File: config.mk
export PLATFORM = ihp-sg13g2
export DESIGN_NAME = decode_fwd_unit
export DESIGN_NICKNAME = d
export VERILOG_FILES = /design/src/rtl/fwd_pkg.sv /design/src/rtl/fwd_port_sel.sv /design/src/rtl/decode_fwd_unit.sv
export SDC_FILE = /design/constraint.sdc
export NUM_CORES = 1
export LEC_CHECK = 0
export ABC_AREA = 1
export BUFFER_PORTS_ARGS = -buffer_cell sg13g2_buf_2
export CORE_MARGIN = 20
export CORE_UTILIZATION = 55
export DETAILED_ROUTE_END_ITERATION = 12
export PLACE_DENSITY = 0.95
export RECOVER_POWER = 50
export SYNTH_ARGS = -nofsm -noshare
export SYNTH_HDL_FRONTEND = slang
export SYNTH_SLANG_ARGS = --single-unit
File: constraint.sdc
create_clock -name clk -period 2.5 [get_ports clk]
set_input_delay 0.5 -clock clk [delete_from_list [all_inputs] [get_ports clk]]
set_output_delay 0.5 -clock clk [all_outputs]
set_load 0.03 [all_outputs]
File: src/rtl/fwd_pkg.sv
// Purpose:      shared types and default constants for the decode forwarding unit.
// Latency:      n/a (types and constants only).
// Backpressure: n/a.
// Contents: fwdTag_t producer tag {vld, regIdx, isLoad}; default parameter values.
package fwd_pkg;

   // Default configuration of decode_fwd_unit.
   localparam int FWD_DATA_W     = 16;
   localparam int FWD_NUM_REGS   = 8;
   localparam int FWD_NUM_RD     = 2;
   localparam int FWD_DEPTH      = 3;
   localparam int FWD_LOAD_STAGE = 2;

   // Register index field is sized for the largest supported register file
   // (256 entries); narrower indices are zero-extended into it.
   localparam int FWD_MAX_REG_W  = 8;

   // One in-flight producer: entry k of the tag pipeline describes the
   // instruction currently sitting in stage k after decode.
   typedef struct packed {
      logic                     vld;
      logic [FWD_MAX_REG_W-1:0] regIdx;
      logic                     isLoad;
   } fwdTag_t;

endpackage : fwd_pkg

File: src/rtl/fwd_port_sel.sv
// Purpose:      youngest-match forwarding select for one decode read port.
// Latency:      combinational, zero cycles.
// Backpressure: none; raises needStall when the youngest match is a load not yet ready.
// Ports: rdReq/rdReg request, tags from the tag pipeline, stageData result buses,
//        rfData register-file value, rdData forwarded operand, needStall.
module fwd_port_sel
   import fwd_pkg::*;
#(
   parameter int DATA_W     = FWD_DATA_W,
   parameter int DEPTH      = FWD_DEPTH,
   parameter int LOAD_STAGE = FWD_LOAD_STAGE
) (
   input  logic                     rdReq,
   input  logic [FWD_MAX_REG_W-1:0] rdReg,
   input  fwdTag_t [DEPTH-1:0]      tags,
   input  logic [DEPTH*DATA_W-1:0]  stageData,
   input  logic [DATA_W-1:0]        rfData,
   output logic [DATA_W-1:0]        rdData,
   output logic                     needStall
);

   // Scan oldest to youngest so the last hit (lowest k) wins. Both outputs
   // are rewritten on every hit, so an older ready producer can never mask
   // a younger one whose load data is not available yet.
   always_comb begin
      rdData    = rfData;
      needStall = 1'b0;
      for (int k = DEPTH - 1; k >= 0; k--) begin
         if (rdReq && tags[k].vld && (tags[k].regIdx == rdReg)) begin
            if (!tags[k].isLoad || (k >= LOAD_STAGE)) begin
               rdData    = stageData[k*DATA_W +: DATA_W];
               needStall = 1'b0;
            end else begin
               rdData    = rfData;
               needStall = 1'b1;
            end
         end
      end
   end

endmodule : fwd_port_sel

File: src/rtl/decode_fwd_unit.sv
// Purpose:      operand forwarding and load-use stall detection at decode.
// Latency:      rdData/stall combinational (zero cycles); tag pipeline advances one stage per cycle.
// Backpressure: hold freezes the tag pipeline; stall inserts a bubble instead of the issuing instruction.
// Ports: clk, rst_n (async active-low); issue_* describe the instruction leaving decode;
//        rd_req/rd_reg/rf_data per read port; stage_data per tracked stage;
//        rd_data forwarded operands; stall; stall_cnt (only with FWD_STALL_CNT_EN).
// Optional feature: define FWD_STALL_CNT_EN to add the saturating stall_cnt counter.
module decode_fwd_unit
   import fwd_pkg::*;
#(
   parameter int DATA_W       = FWD_DATA_W,
   parameter int NUM_REGS     = FWD_NUM_REGS,
   parameter int NUM_RD       = FWD_NUM_RD,
   parameter int DEPTH        = FWD_DEPTH,
   parameter int LOAD_STAGE   = FWD_LOAD_STAGE,
   localparam int REG_W       = $clog2(NUM_REGS)
) (
   input  logic                     clk,
   input  logic                     rst_n,
   input  logic                     issue_valid,
   input  logic                     issue_wr_en,
   input  logic [REG_W-1:0]         issue_wr_reg,
   input  logic                     issue_is_load,
   input  logic                     hold,
   input  logic [NUM_RD-1:0]        rd_req,
   input  logic [NUM_RD*REG_W-1:0]  rd_reg,
   input  logic [NUM_RD*DATA_W-1:0] rf_data,
   input  logic [DEPTH*DATA_W-1:0]  stage_data,
   output logic [NUM_RD*DATA_W-1:0] rd_data,
   output logic                     stall
`ifdef FWD_STALL_CNT_EN
   ,
   output logic [15:0]              stall_cnt
`endif
);

   fwdTag_t [DEPTH-1:0] tagQ;
   fwdTag_t             newTag;
   logic [NUM_RD-1:0]   portStall;

   // A stalled decode instruction must not enter the pipeline; a bubble
   // takes its place so the blocking load keeps moving toward LOAD_STAGE.
   always_comb begin
      newTag        = '0;
      newTag.vld    = issue_valid & issue_wr_en & ~stall;
      newTag.regIdx = FWD_MAX_REG_W'(issue_wr_reg);
      newTag.isLoad = issue_is_load;
   end

   always_ff @(posedge clk or negedge rst_n) begin
      if (!rst_n) begin
         tagQ <= '0;
      end else if (!hold) begin
         tagQ[0] <= newTag;
         for (int k = 1; k < DEPTH; k++) begin
            tagQ[k] <= tagQ[k-1];
         end
      end
   end

   for (genvar p = 0; p < NUM_RD; p++) begin : gPort
      logic [FWD_MAX_REG_W-1:0] rdRegExt;
      assign rdRegExt = FWD_MAX_REG_W'(rd_reg[p*REG_W +: REG_W]);

      fwd_port_sel #(
         .DATA_W     (DATA_W),
         .DEPTH      (DEPTH),
         .LOAD_STAGE (LOAD_STAGE)
      ) uSel (
         .rdReq     (rd_req[p]),
         .rdReg     (rdRegExt),
         .tags      (tagQ),
         .stageData (stage_data),
         .rfData    (rf_data[p*DATA_W +: DATA_W]),
         .rdData    (rd_data[p*DATA_W +: DATA_W]),
         .needStall (portStall[p])
      );
   end

   assign stall = |portStall;

`ifdef FWD_STALL_CNT_EN
   logic [15:0] stallCntQ;

   // Counts only cycles in which the stall actually costs an issue slot;
   // held cycles are charged to the downstream stall instead.
   always_ff @(posedge clk or negedge rst_n) begin
      if (!rst_n) begin
         stallCntQ <= '0;
      end else if (stall && !hold && (stallCntQ != 16'hFFFF)) begin
         stallCntQ <= stallCntQ + 16'd1;
      end
   end

   assign stall_cnt = stallCntQ;
`endif

endmodule : decode_fwd_unit

### Word level (Yosys, flattened, before mapping)

Index checks and enable logic that the tools add are counted.

* bits in registers: 14
* bits of input ports: 97
* output and inout port bits: 33
* logic and storage cells: 46

* equal/unequal tests: 6
* multiplexer cells: 16
* bitwise gates (word level): 3
* reduce and logical (&&, ||, !) cells: 13

Operators with widths (count)
* two-way mux 16 bit: 10
* == test 3 bit: 6
* logical AND 1 bit: 12
* two-way mux 1 bit: 6
* bitwise AND 1 bit: 2
* OR reduction 2 bit: 1
* NOT 1 bit: 1

### Depth between registers and ports, before layout

Gate-level depths: netlist of run 1.

* word-level depth: 7
* depth in mapped cells: 9

### By module

Synthesis of run 1 repeated with hierarchy kept, for this count alone.

* cell total of the unflattened synthesis: 612
* area total of the unflattened synthesis: 6473.7 sq um

By module, submodules not included
* fwd_port_sel (gPort[1].uSel): instances 1, cells each 298, area each 2690.7 sq um, sequential area each 0.0 sq um
* fwd_port_sel (gPort[0].uSel): instances 1, cells each 259, area each 2571.0 sq um, sequential area each 0.0 sq um
* decode_fwd_unit: instances 1, cells each 55, area each 1212.0 sq um, sequential area each 734.8 sq um

### Worst setup path before layout of run 1

No wires, ideal clock.

* path kind: input-to-output
* start point: input rd_req[1]
* end point: output rd_data[20]
* arrival: 1.278 ns
* data required time: 2.000 ns
* slack: 0.722 ns
* cell stages on the path: 8
* cells stage by stage: nand2_1 -> nor3_2 -> nand2_2 -> buf_4 -> nand2_1 -> nand3_1 -> nand2b_1 -> nand2_1

* longest elaborated chain between the ends: 5
* elaborated cells between the ends (all ways): 9
* those cells by class: 3 x mux; 6 x reduce/logical

Ends and longest elaborated chain
* start, declared: RTL line decode_fwd_unit.sv:25 `input logic [NUM_RD-1:0] rd_req,`
* logical AND 1 bit (2 in a row): RTL line fwd_port_sel.sv:29 `if (rdReq && tags[k].vld && (tags[k].regIdx == rdReg)) begin`
* two-way mux 16 bit (2 in a row): RTL line fwd_port_sel.sv:29
* two-way mux 16 bit (*): RTL line fwd_port_sel.sv:29
* end, declared: RTL line decode_fwd_unit.sv:29 `output logic [NUM_RD*DATA_W-1:0] rd_data,`

Every way passes the cells marked *; elsewhere a longest branch is shown, timed or not.

### Worst setup path after layout of run 1

* start point: input rd_reg[3]
* end point: output rd_data[22]

* longest elaborated chain between the ends: 5
* elaborated cells between the ends (all ways): 9
* those cells by class: 3 x eq/ne; 3 x mux; 3 x reduce/logical

Ends and longest elaborated chain
* start, declared: RTL line decode_fwd_unit.sv:26 `input logic [NUM_RD*REG_W-1:0] rd_reg,`
* == test 3 bit: RTL line fwd_port_sel.sv:29
* logical AND 1 bit: RTL line fwd_port_sel.sv:29
* two-way mux 16 bit (2 in a row): RTL line fwd_port_sel.sv:29
* two-way mux 16 bit (*): RTL line fwd_port_sel.sv:29

Marks and branches as above.

==> results of run 1 <==
==> per-stage QoR <==
stage          std cells  power, mW  cell area [um^2]
2_1_floorplan        488      0.617              4620
3_3_place_gp         635      0.772              5900
3_5_place_dp         635      0.788              5900
4_1_cts              638      0.876              5950
5_1_grt              638      0.928              5940
6_report             638      0.880              5940
==> cell families (layout without fill, tap and decap cells) <==
logic type	count (synthesis)	count (layout)	share of synthesized area, %
DFF	14	14	14.8
xor gates and xnor gates	16	16	5.02
muxes	3	3	1.18
and+or+nand+nor	272	272	47.2
AOI/OAI and AO/OA	108	108	21.2
buffers and inverters	75	225	10.6
==> final cells by class <==
| cell class | count | area [um^2] |
|---|---|---|
| Sequential cell | 14 | 686 |
| Timing Repair Buffer | 178 | 1520 |
| Clock buffer | 3 | 43.5 |
| Fill cell | 412 | 1990 |
| Inverter | 44 | 245 |
| Multi-Input combinational cell | 399 | 3450 |
==> worst max-delay path, cell delays in order <==
cell      delay (ns)
buf_2           0.08
xnor2_1         0.10
nand2b_1        0.08
nor2_1          0.09
inv_1           0.13
buf_1           0.14
buf_1           0.13
o21ai_1         0.11
nand2b_1        0.10
nand2_1         0.05
buf_2           0.12
==> worst max path at each step <==
stage / from / to / slack (ns) / cells after the start
2_1_floorplan: rd_req[1] / rd_data[20] / 0.72 / 8
3_3_place_gp: rd_reg[3] / rd_data[22] / 0.47 / 11
3_5_place_dp: rd_reg[3] / rd_data[22] / 0.40 / 11
4_1_cts: rd_reg[3] / rd_data[22] / 0.40 / 11
5_1_grt: rd_req[0] / rd_data[15] / 0.29 / 10
6_report: rd_reg[3] / rd_data[22] / 0.39 / 11
==> power groups by stage <==
| stage | Combinational, mW | Sequential [mW] | Clock [mW] |
|---|---|---|---|
| after floorplan | 0.276 | 0.341 | 0 |
| after global placement | 0.427 | 0.345 | 0 |
| after detailed placement | 0.443 | 0.346 | 0 |
| after CTS | 0.444 | 0.343 | 0.0896 |
| after global routing | 0.487 | 0.344 | 0.0979 |
| final | 0.448 | 0.343 | 0.0889 |
==> routing by layer <==
layer | up-vias | global-route usage [%] | share of wire (%)
Metal1 | 1886 | - | -
Metal2 | 1630 | 30.9 | 52
Metal4 | 2 | 0.729 | 8.5
Metal3 | 249 | 15.1 | 40
Metal5 | - | 0 | 0.034
==> synth_stat cells, drive strengths merged <==
| master | instances | area (um^2) |
|---|---|---|
| nand2 | 158 | 1150 |
| o21ai | 103 | 934 |
| nand3 | 61 | 553 |
| inv | 44 | 245 |
| nand2b | 33 | 299 |
| buf | 31 | 245 |
| nor2 | 16 | 123 |
| dfrbpq | 14 | 686 |
| xor2 | 10 | 145 |
| xnor2 | 6 | 87.1 |
| a21oi | 5 | 45.4 |
| mux2 | 3 | 54.4 |
| nor2b | 2 | 18.1 |
| nor3 | 2 | 32.7 |
==> layout by cell type, fill, tap and decap left out, drive strengths merged <==
master  Yosys  final
a21oi       5      5
buf        31    181
dfrbpq     14     14
inv        44     44
mux2        3      3
nand2     158    158
nand2b     33     33
nand3      61     61
nor2       16     16
nor2b       2      2
nor3        2      2
o21ai     103    103
xnor2       6      6
xor2       10     10
==> impl_metrics.ini, run 1 <==
[routing]
vias_per_cell = 5.90
wl_per_cell_um = 22.9
drt_wl_total_um = 14600
metal3WireLength_um = 5790
drt-metal2-wl_um = 7590
ant_nets = 0
drt_iter0_markers = 329
dr_total_vias = 3767
metal4WireLength_um = 1240
drc = 0
dr.pass1.iters = 5

[floorplan]
die_y_um = 132
start_util_pct = 58.3
io_pins = 130
die_width_um = 132
dieArea_mm2 = 0.0173
num_rows = 23
n_tap_cell = 0
core_area_mm2 = 0.00793

[pwr]
peakVddDrop_uv = 2430
clkPwrFrac_pct = 10.1
comb_power_share_pct = 50.9
powerDensity_mw_per_mm2 = 148
power.switching_mw = 0.338
p_seq_share_pct = 39.0
power.leakage_nw = 162
internal_power_mw = 0.542
swShare_pct = 38.4

[timing]
worst_slew_pin_slew_ns = 0.234
slew_headroom_pct = 90.7
period_share_pct = 84.6
finalSetupTns_ns = 0
grt_setup_unrepaired = false
worst_slack_ns = 0.385
timing.fmax_ghz = 0.473
hold_viol_final = 0
whs_ns = 0.322
drv_fanout = 0
maxSlewViolCount = 0
skew_ns = 0.00110
setup_viol = 0
min_period_ns = 2.11

[hold_path]
hold_path.startpoint = tagQ[29]
whs_endpoint = tagQ[29]
whs_path_depth = 2
worstHoldPathType = register to register

[layout]
num_antenna_cells = 0
nets = 737
largest_reg_flops = 14
utilization_pct = 74.9
area_growth_pct = 28.5
drive_gt1_share_pct = 21.3
regMostFlops = tagQ
largestRegisters = tagQ: 14 flops

[global_routing]
grt.overflow.total = 0
grt.total_usage_pct = 11.2
grt_pass1_wl_um = 22400
grt_pass1_vias = 3497
grt_max_degree = 9
antenna_found_initial = 0

[placed_design]
place_congestion = 0.564
hpwl_um = 12800
post-place-ws_ns = 0.401
port_buffers = 129

[job]
maxCapViolCount = 0

[clocking]
post-cts-setup-buffers = 0
htree_levels = 1
cts_tree = built
cts_buffer_depth = 2
insertion_delay_ns = 0.18
numCtsBuffers = 3
cts_resized = 0
cts_hold_buf = 0
root_buffer = buf_4
path_clk_slew_ns = 0.05
clock_sinks = 14

[status]
outcome = completed

[critical_path]
critPathRequiredTime_ns = 2.00
worstReg2RegStart = tagQ[1]
cp-end-kind = primary output
criticalPathCategory = input port to primary output
rrSetupSlack_ns = 1.27
cp.arrival_ns = 1.61
rr_worst_depth = 8
critPathLaunchType = input port
worstPathMaxFanout = 7
r2r-end = tagQ[9]

[yosys]
synth_area_mm2 = 0.00462
synth_cells = 488
yosysWarnings = 1
synth_seq_cells = 14
ys_seq_area_share_pct = 14.8
syn-num-nets = 585
synth_area_per_cell_um2 = 9.47
synth.distinct_cells = 19
Power figures use the tool's default switching activity.
==> run 2, diff against run 1 <==
ABC_AREA = 0   (was 1)
CORE_UTILIZATION = 45   (was 55)
PLACE_DENSITY = 0.88   (was 0.95)
clock period = 1.8 ns   (was 2.5 ns; I/O delays follow)
==> impl_metrics.ini, run 2 <==
[layout]
nets = 573
mostFrequentLayoutCells = buf_2, a21oi_1, o21ai_1
area_growth_pct = 35.0
regMostFlops = tagQ
final_common_cell = buf_2
utilization_pct = 63.4
largest_reg_flops = 14
drive_gt1_share_pct = 32.1
num_antenna_cells = 0
largestRegisters = tagQ: 14 flops

[timing]
timing.fmax_ghz = 0.565
worst_slew_pin_slew_ns = 0.234
min_period_ns = 1.77
maxSlewViolCount = 0
hold_viol_final = 0
setup_viol = 0
period_share_pct = 98.4
drv_fanout = 0
slew_headroom_pct = 90.7
skew_ns = 0.00198

[pwr]
powerDensity_mw_per_mm2 = 218
peakVddDrop_uv = 2870
power.leakage_nw = 228
p_total_mw = 1.18

[critical_path]
worstPathMaxFanout = 7
timing.critical_path.from = rd_reg[1]
critPathLaunchType = input port
rr_worst_depth = 6
critPathRequiredTime_ns = 1.44
cp-end-kind = primary output
criticalPathCategory = input port to primary output
cp.arrival_ns = 1.41
worstReg2RegStart = tagQ[2]

[hold_path]
worstHoldPathType = register to register
hold_path.startpoint = tagQ[9]
whs_path_depth = 2

[yosys]
synth_area_mm2 = 0.00401
synth_area_per_cell_um2 = 12.4
synth_cells = 324
synth-compound-area-share_pct = 37.2
ys_seq_area_share_pct = 17.1
synth_ff_type = dfrbpq_1
synthSimpleGateAreaFrac_pct = 12.0
synth.distinct_cells = 18
synth_seq_cells = 14
synth_xor_area_share_pct = 6.52
ys_top_cells_by_area = a21oi_1, mux2_1, dfrbpq_1
synth_mux_area_share_pct = 20.4
yosysTopAreaCellShare_pct = 21.7
synth_most_common_cell = a21oi_1
yosysWarnings = 1
syn-num-nets = 421
synth_top_cell_by_area = a21oi_1
synth_comb_area_leader = compound AO/OA/AOI/OAI gates
yosys-top-cells-count = a21oi_1, o21ai_1, mux2_1

[floorplan]
n_tap_cell = 0
die_width_um = 134
die_y_um = 134
num_rows = 24
core_area_mm2 = 0.00853
start_util_pct = 47.0
io_pins = 130
dieArea_mm2 = 0.0181

[routing]
ant_nets = 0
drt_iter0_markers = 140
dr_total_vias = 2893
drt_wl_total_um = 12600
wl_per_cell_um = 26.6
dr.pass1.iters = 4
vias_per_cell = 6.10
drc = 0

[clocking]
cts_buffer_depth = 2
insertion_delay_ns = 0.17
cts_tree = built
root_buffer = buf_4
htree_levels = 1
numCtsBuffers = 3
clock_sinks = 14
cts_hold_buf = 0
path_clk_slew_ns = 0.05

[global_routing]
grt_pass1_vias = 2843
antenna_found_initial = 0
grt.total_usage_pct = 9.11
grt_pass1_wl_um = 18800
grt.overflow.total = 0
grt_max_degree = 9

[placed_design]
place_congestion = 0.551
hpwl_um = 10900
port_buffers = 129

[job]
maxCapViolCount = 0

[status]
outcome = completed
run 2: cell types whose count changed after synthesis, sizes merged, moves of 4 or more:
cell / before / now
nand2: 158 / 3
a21oi: 5 / 96
nand3: 61 / 0
inv: 44 / 2
mux2: 3 / 45
o21ai: 103 / 67
nand2b: 33 / 0
nor2b: 2 / 32
nor2: 16 / 1
xnor2: 6 / 12
nand4: 0 / 5
and2: 0 / 4
xor2: 10 / 6
run 2: cell type report:
| type | instances | area [um^2] |
|---|---|---|
| inverter | 2 | 10.9 |
| sequential | 14 | 686 |
| clock buffer | 3 | 43.5 |
| multi-input combinational | 276 | 3050 |
| timing repair buffer | 179 | 1620 |
| fill | 489 | 3120 |
run 2: power by group:
part | internal, mW | total, mW | switching [mW]
Clock | 0.0614 | 0.119 | 0.0579
Combinational | 0.252 | 0.561 | 0.309
Sequential | 0.467 | 0.499 | 0.0329
Total | 0.780 | 1.18 | 0.400
run 2: final timing paths:
check	endpoint	slack, ns
max	rd_data[5]	0.03
min	tagQ[9]	0.33
max reg2reg	tagQ[9]	0.60
min reg2reg	tagQ[9]	0.33
max in group asynchronous	tagQ[1]	1.00
min in group asynchronous	tagQ[2]	0.50
run 2: kinds of logic (layout without fill, tap and decap cells):
family          count (synthesis)  after routing
buf+inv                        34            184
xor+xnor                       18             18
compound gates                164            164
mux                            45             45
flops                          14             14
simple gates                   49             49
run 2: worst max-delay path, cell delays in order:
cell     delay [ns]
buf_2          0.09
xnor2_1        0.14
and4_1         0.34
buf_2          0.17
a21oi_1        0.06
o21ai_1        0.06
o21ai_1        0.06
buf_2          0.13
run 2: timing repair:
item	CTS	global route
endpoints found under the setup margin	0	29
setup buffers	0	3
hold endpoints to repair	0	0
gates resized for setup	0	2
run 2: per-layer routing:
metal / GRT usage [%] / share of wire, % / up-vias / wire length [um]
Metal1: - / - / 1485 / -
Metal2: 23.6 / 53 / 1313 / 6660
Metal3: 14.0 / 44 / 95 / 5580
Metal4: 0 / 2.8 / 0 / 357
Metal5: 0 / 0 / - / 0
run 2: metrics by stage:
step	std cells	hold slack [ns]	setup TNS (ns)	instance area (um^2)	setup WS, ns
finish	474	0.332	0	5410	0.0285
global route	474	0.365	-0.0326	5410	-0.0170
CTS	471	0.326	0	5380	0.0416
detailed placement	468	0.306	0	5330	0.0447
global placement	468	0.313	0	5330	0.0485
floorplan	324	0.279	0	4010	0.263
==> run 3, diff against run 2 <==
SETUP_SLACK_MARGIN = 0.05   (was unset)
==> impl_metrics.ini, run 3 (synthesis results as in run 2) <==
[status]
outcome = completed

[clocking]
root_buffer = buf_4
cts_buffer_depth = 2
clock_sinks = 14
cts_tree = built
htree_levels = 1
path_clk_slew_ns = 0.05
insertion_delay_ns = 0.17
numCtsBuffers = 3
cts_hold_buf = 0

[layout]
largestRegisters = tagQ: 14 flops
largest_reg_flops = 14
area_growth_pct = 38.5
utilization_pct = 65.0
regMostFlops = tagQ
final_common_cell = buf_2
drive_gt1_share_pct = 33.2
mostFrequentLayoutCells = buf_2, a21oi_1, o21ai_1
fill_cells = 477
fin_cells = 479
num_antenna_cells = 0
nets = 578

[hold_path]
worstHoldPathType = register to register

[floorplan]
num_rows = 24
die_width_um = 134
start_util_pct = 47.0
core_area_mm2 = 0.00853
n_tap_cell = 0
dieArea_mm2 = 0.0181
die_y_um = 134
io_pins = 130

[pwr]
power.switching_mw = 0.402
clkPwrFrac_pct = 10.0
p_total_mw = 1.20
comb_power_share_pct = 47.9
power.leakage_nw = 224
swShare_pct = 33.6
powerDensity_mw_per_mm2 = 216
peakVddDrop_uv = 3010
internal_power_mw = 0.795
p_seq_share_pct = 42.1

[placed_design]
place_congestion = 0.551
post-place-ws_ns = 0.0447
hpwl_um = 10900
port_buffers = 129
dpl.cell_count = 468

[routing]
drt_wl_total_um = 12800
dr.pass1.iters = 4
drt_iter0_markers = 136
dr_total_vias = 2889
wl_per_cell_um = 26.7
drc = 0
ant_nets = 0
vias_per_cell = 6.03

[global_routing]
grt_pass1_wl_um = 18900
grt_max_degree = 9
grt.overflow.total = 0
grt.total_usage_pct = 9.16
antenna_found_initial = 0
grt_pass1_vias = 2858

[critical_path]
worst-path-buf-inv = 4
crit_path_frequent_cell = buf_2
crit_end = rd_data[15]
worstReg2RegStart = tagQ[11]
cp-end-kind = primary output
critPathLaunchType = input port
slowest_stage = buf_2
critPathRequiredTime_ns = 1.44
cp.arrival_ns = 1.38
worstPathMaxFanout = 6
timing.critical_path.from = rd_reg[1]
rr_worst_depth = 7
r2r-end = tagQ[9]
crit_family = buffers and inverters
criticalPathCategory = input port to primary output
worst-path-stages = 9
rrSetupSlack_ns = 0.64
max_stage_delay_ns = 0.14
cp_cell_sequence = buf_2 -> xnor2_1 -> nand4_1 -> buf_2 -> buf_2 -> mux2_1 -> o21ai_1 -> o21ai_1 -> buf_2

[timing]
drv_fanout = 0
min_period_ns = 1.74
skew_ns = 0.00110
timing.fmax_ghz = 0.575
finalSetupTns_ns = 0
setup_viol = 0
worst_slew_pin_slew_ns = 0.234
grt_setup_unrepaired = true
hold_viol_final = 0
period_share_pct = 96.6
slew_headroom_pct = 90.7
maxSlewViolCount = 0
worst_slack_ns = 0.0616

[job]
maxCapViolCount = 0
==> run 3: metrics by stage <==
| step | hold slack (ns) | cell area [um^2] |
|---|---|---|
| 6_report | 0.328 | 5550 |
| 3_3_place_gp | 0.313 | 5330 |
| 2_1_floorplan | 0.279 | 4010 |
| 3_5_place_dp | 0.306 | 5330 |
| 5_1_grt | 0.359 | 5550 |
| 4_1_cts | 0.326 | 5390 |
==> run 3: worst reg2reg max path: stages (launching register included) <==
cell	delay (ns)
dfrbpq_1	0.24
xor2_1	0.13
nor4_2	0.22
buf_8	0.14
buf_1	0.08
a22oi_1	0.09
nor2_1	0.08
o21ai_1	0.07
==> run 3: area by class of cell <==
| class | instances | area [um^2] | share of cell area [%] |
|---|---|---|---|
| clock buffers | 3 | 43.5 | 0.785 |
| flip-flops and latches | 14 | 693 | 12.5 |
| repair buffers | 184 | 1750 | 31.5 |
| inverters | 2 | 10.9 | 0.196 |
| multi-input cells | 276 | 3050 | 55.0 |
==> run 3: per-layer routing <==
layer	global-route usage, %	up-vias	routed length, um
Metal2	23.8	1317	6880
Metal4	0	0	325
Metal3	14.1	74	5600
Metal5	0	-	0
Metal1	-	1498	-
==> run 3: power by group through the flow <==
stage	clock [mW]	combinational (mW)	sequential, mW
floorplan	0	0.348	0.491
global placement	0	0.534	0.503
detailed placement	0	0.551	0.503
CTS	0.123	0.554	0.499
global route	0.134	0.620	0.509
finish	0.119	0.574	0.504
==> run 3: repair_timing <==
| action | CTS | global route |
|---|---|---|
| setup buffers | 2 | 6 |
| gates resized for setup | 0 | 19 |
| pin swaps | 2 | 6 |
| setup endpoints to repair | 4 | 32 |
==> run 3: worst min path at each step <==
stage / start / cells past startpoint / end
3_3_place_gp: tagQ[9] / 2 / tagQ[9]
5_1_grt: tagQ[22] / 1 / tagQ[22]
2_1_floorplan: tagQ[9] / 2 / tagQ[9]
3_5_place_dp: tagQ[9] / 2 / tagQ[9]
4_1_cts: tagQ[9] / 2 / tagQ[9]
6_report: tagQ[9] / 2 / tagQ[9]
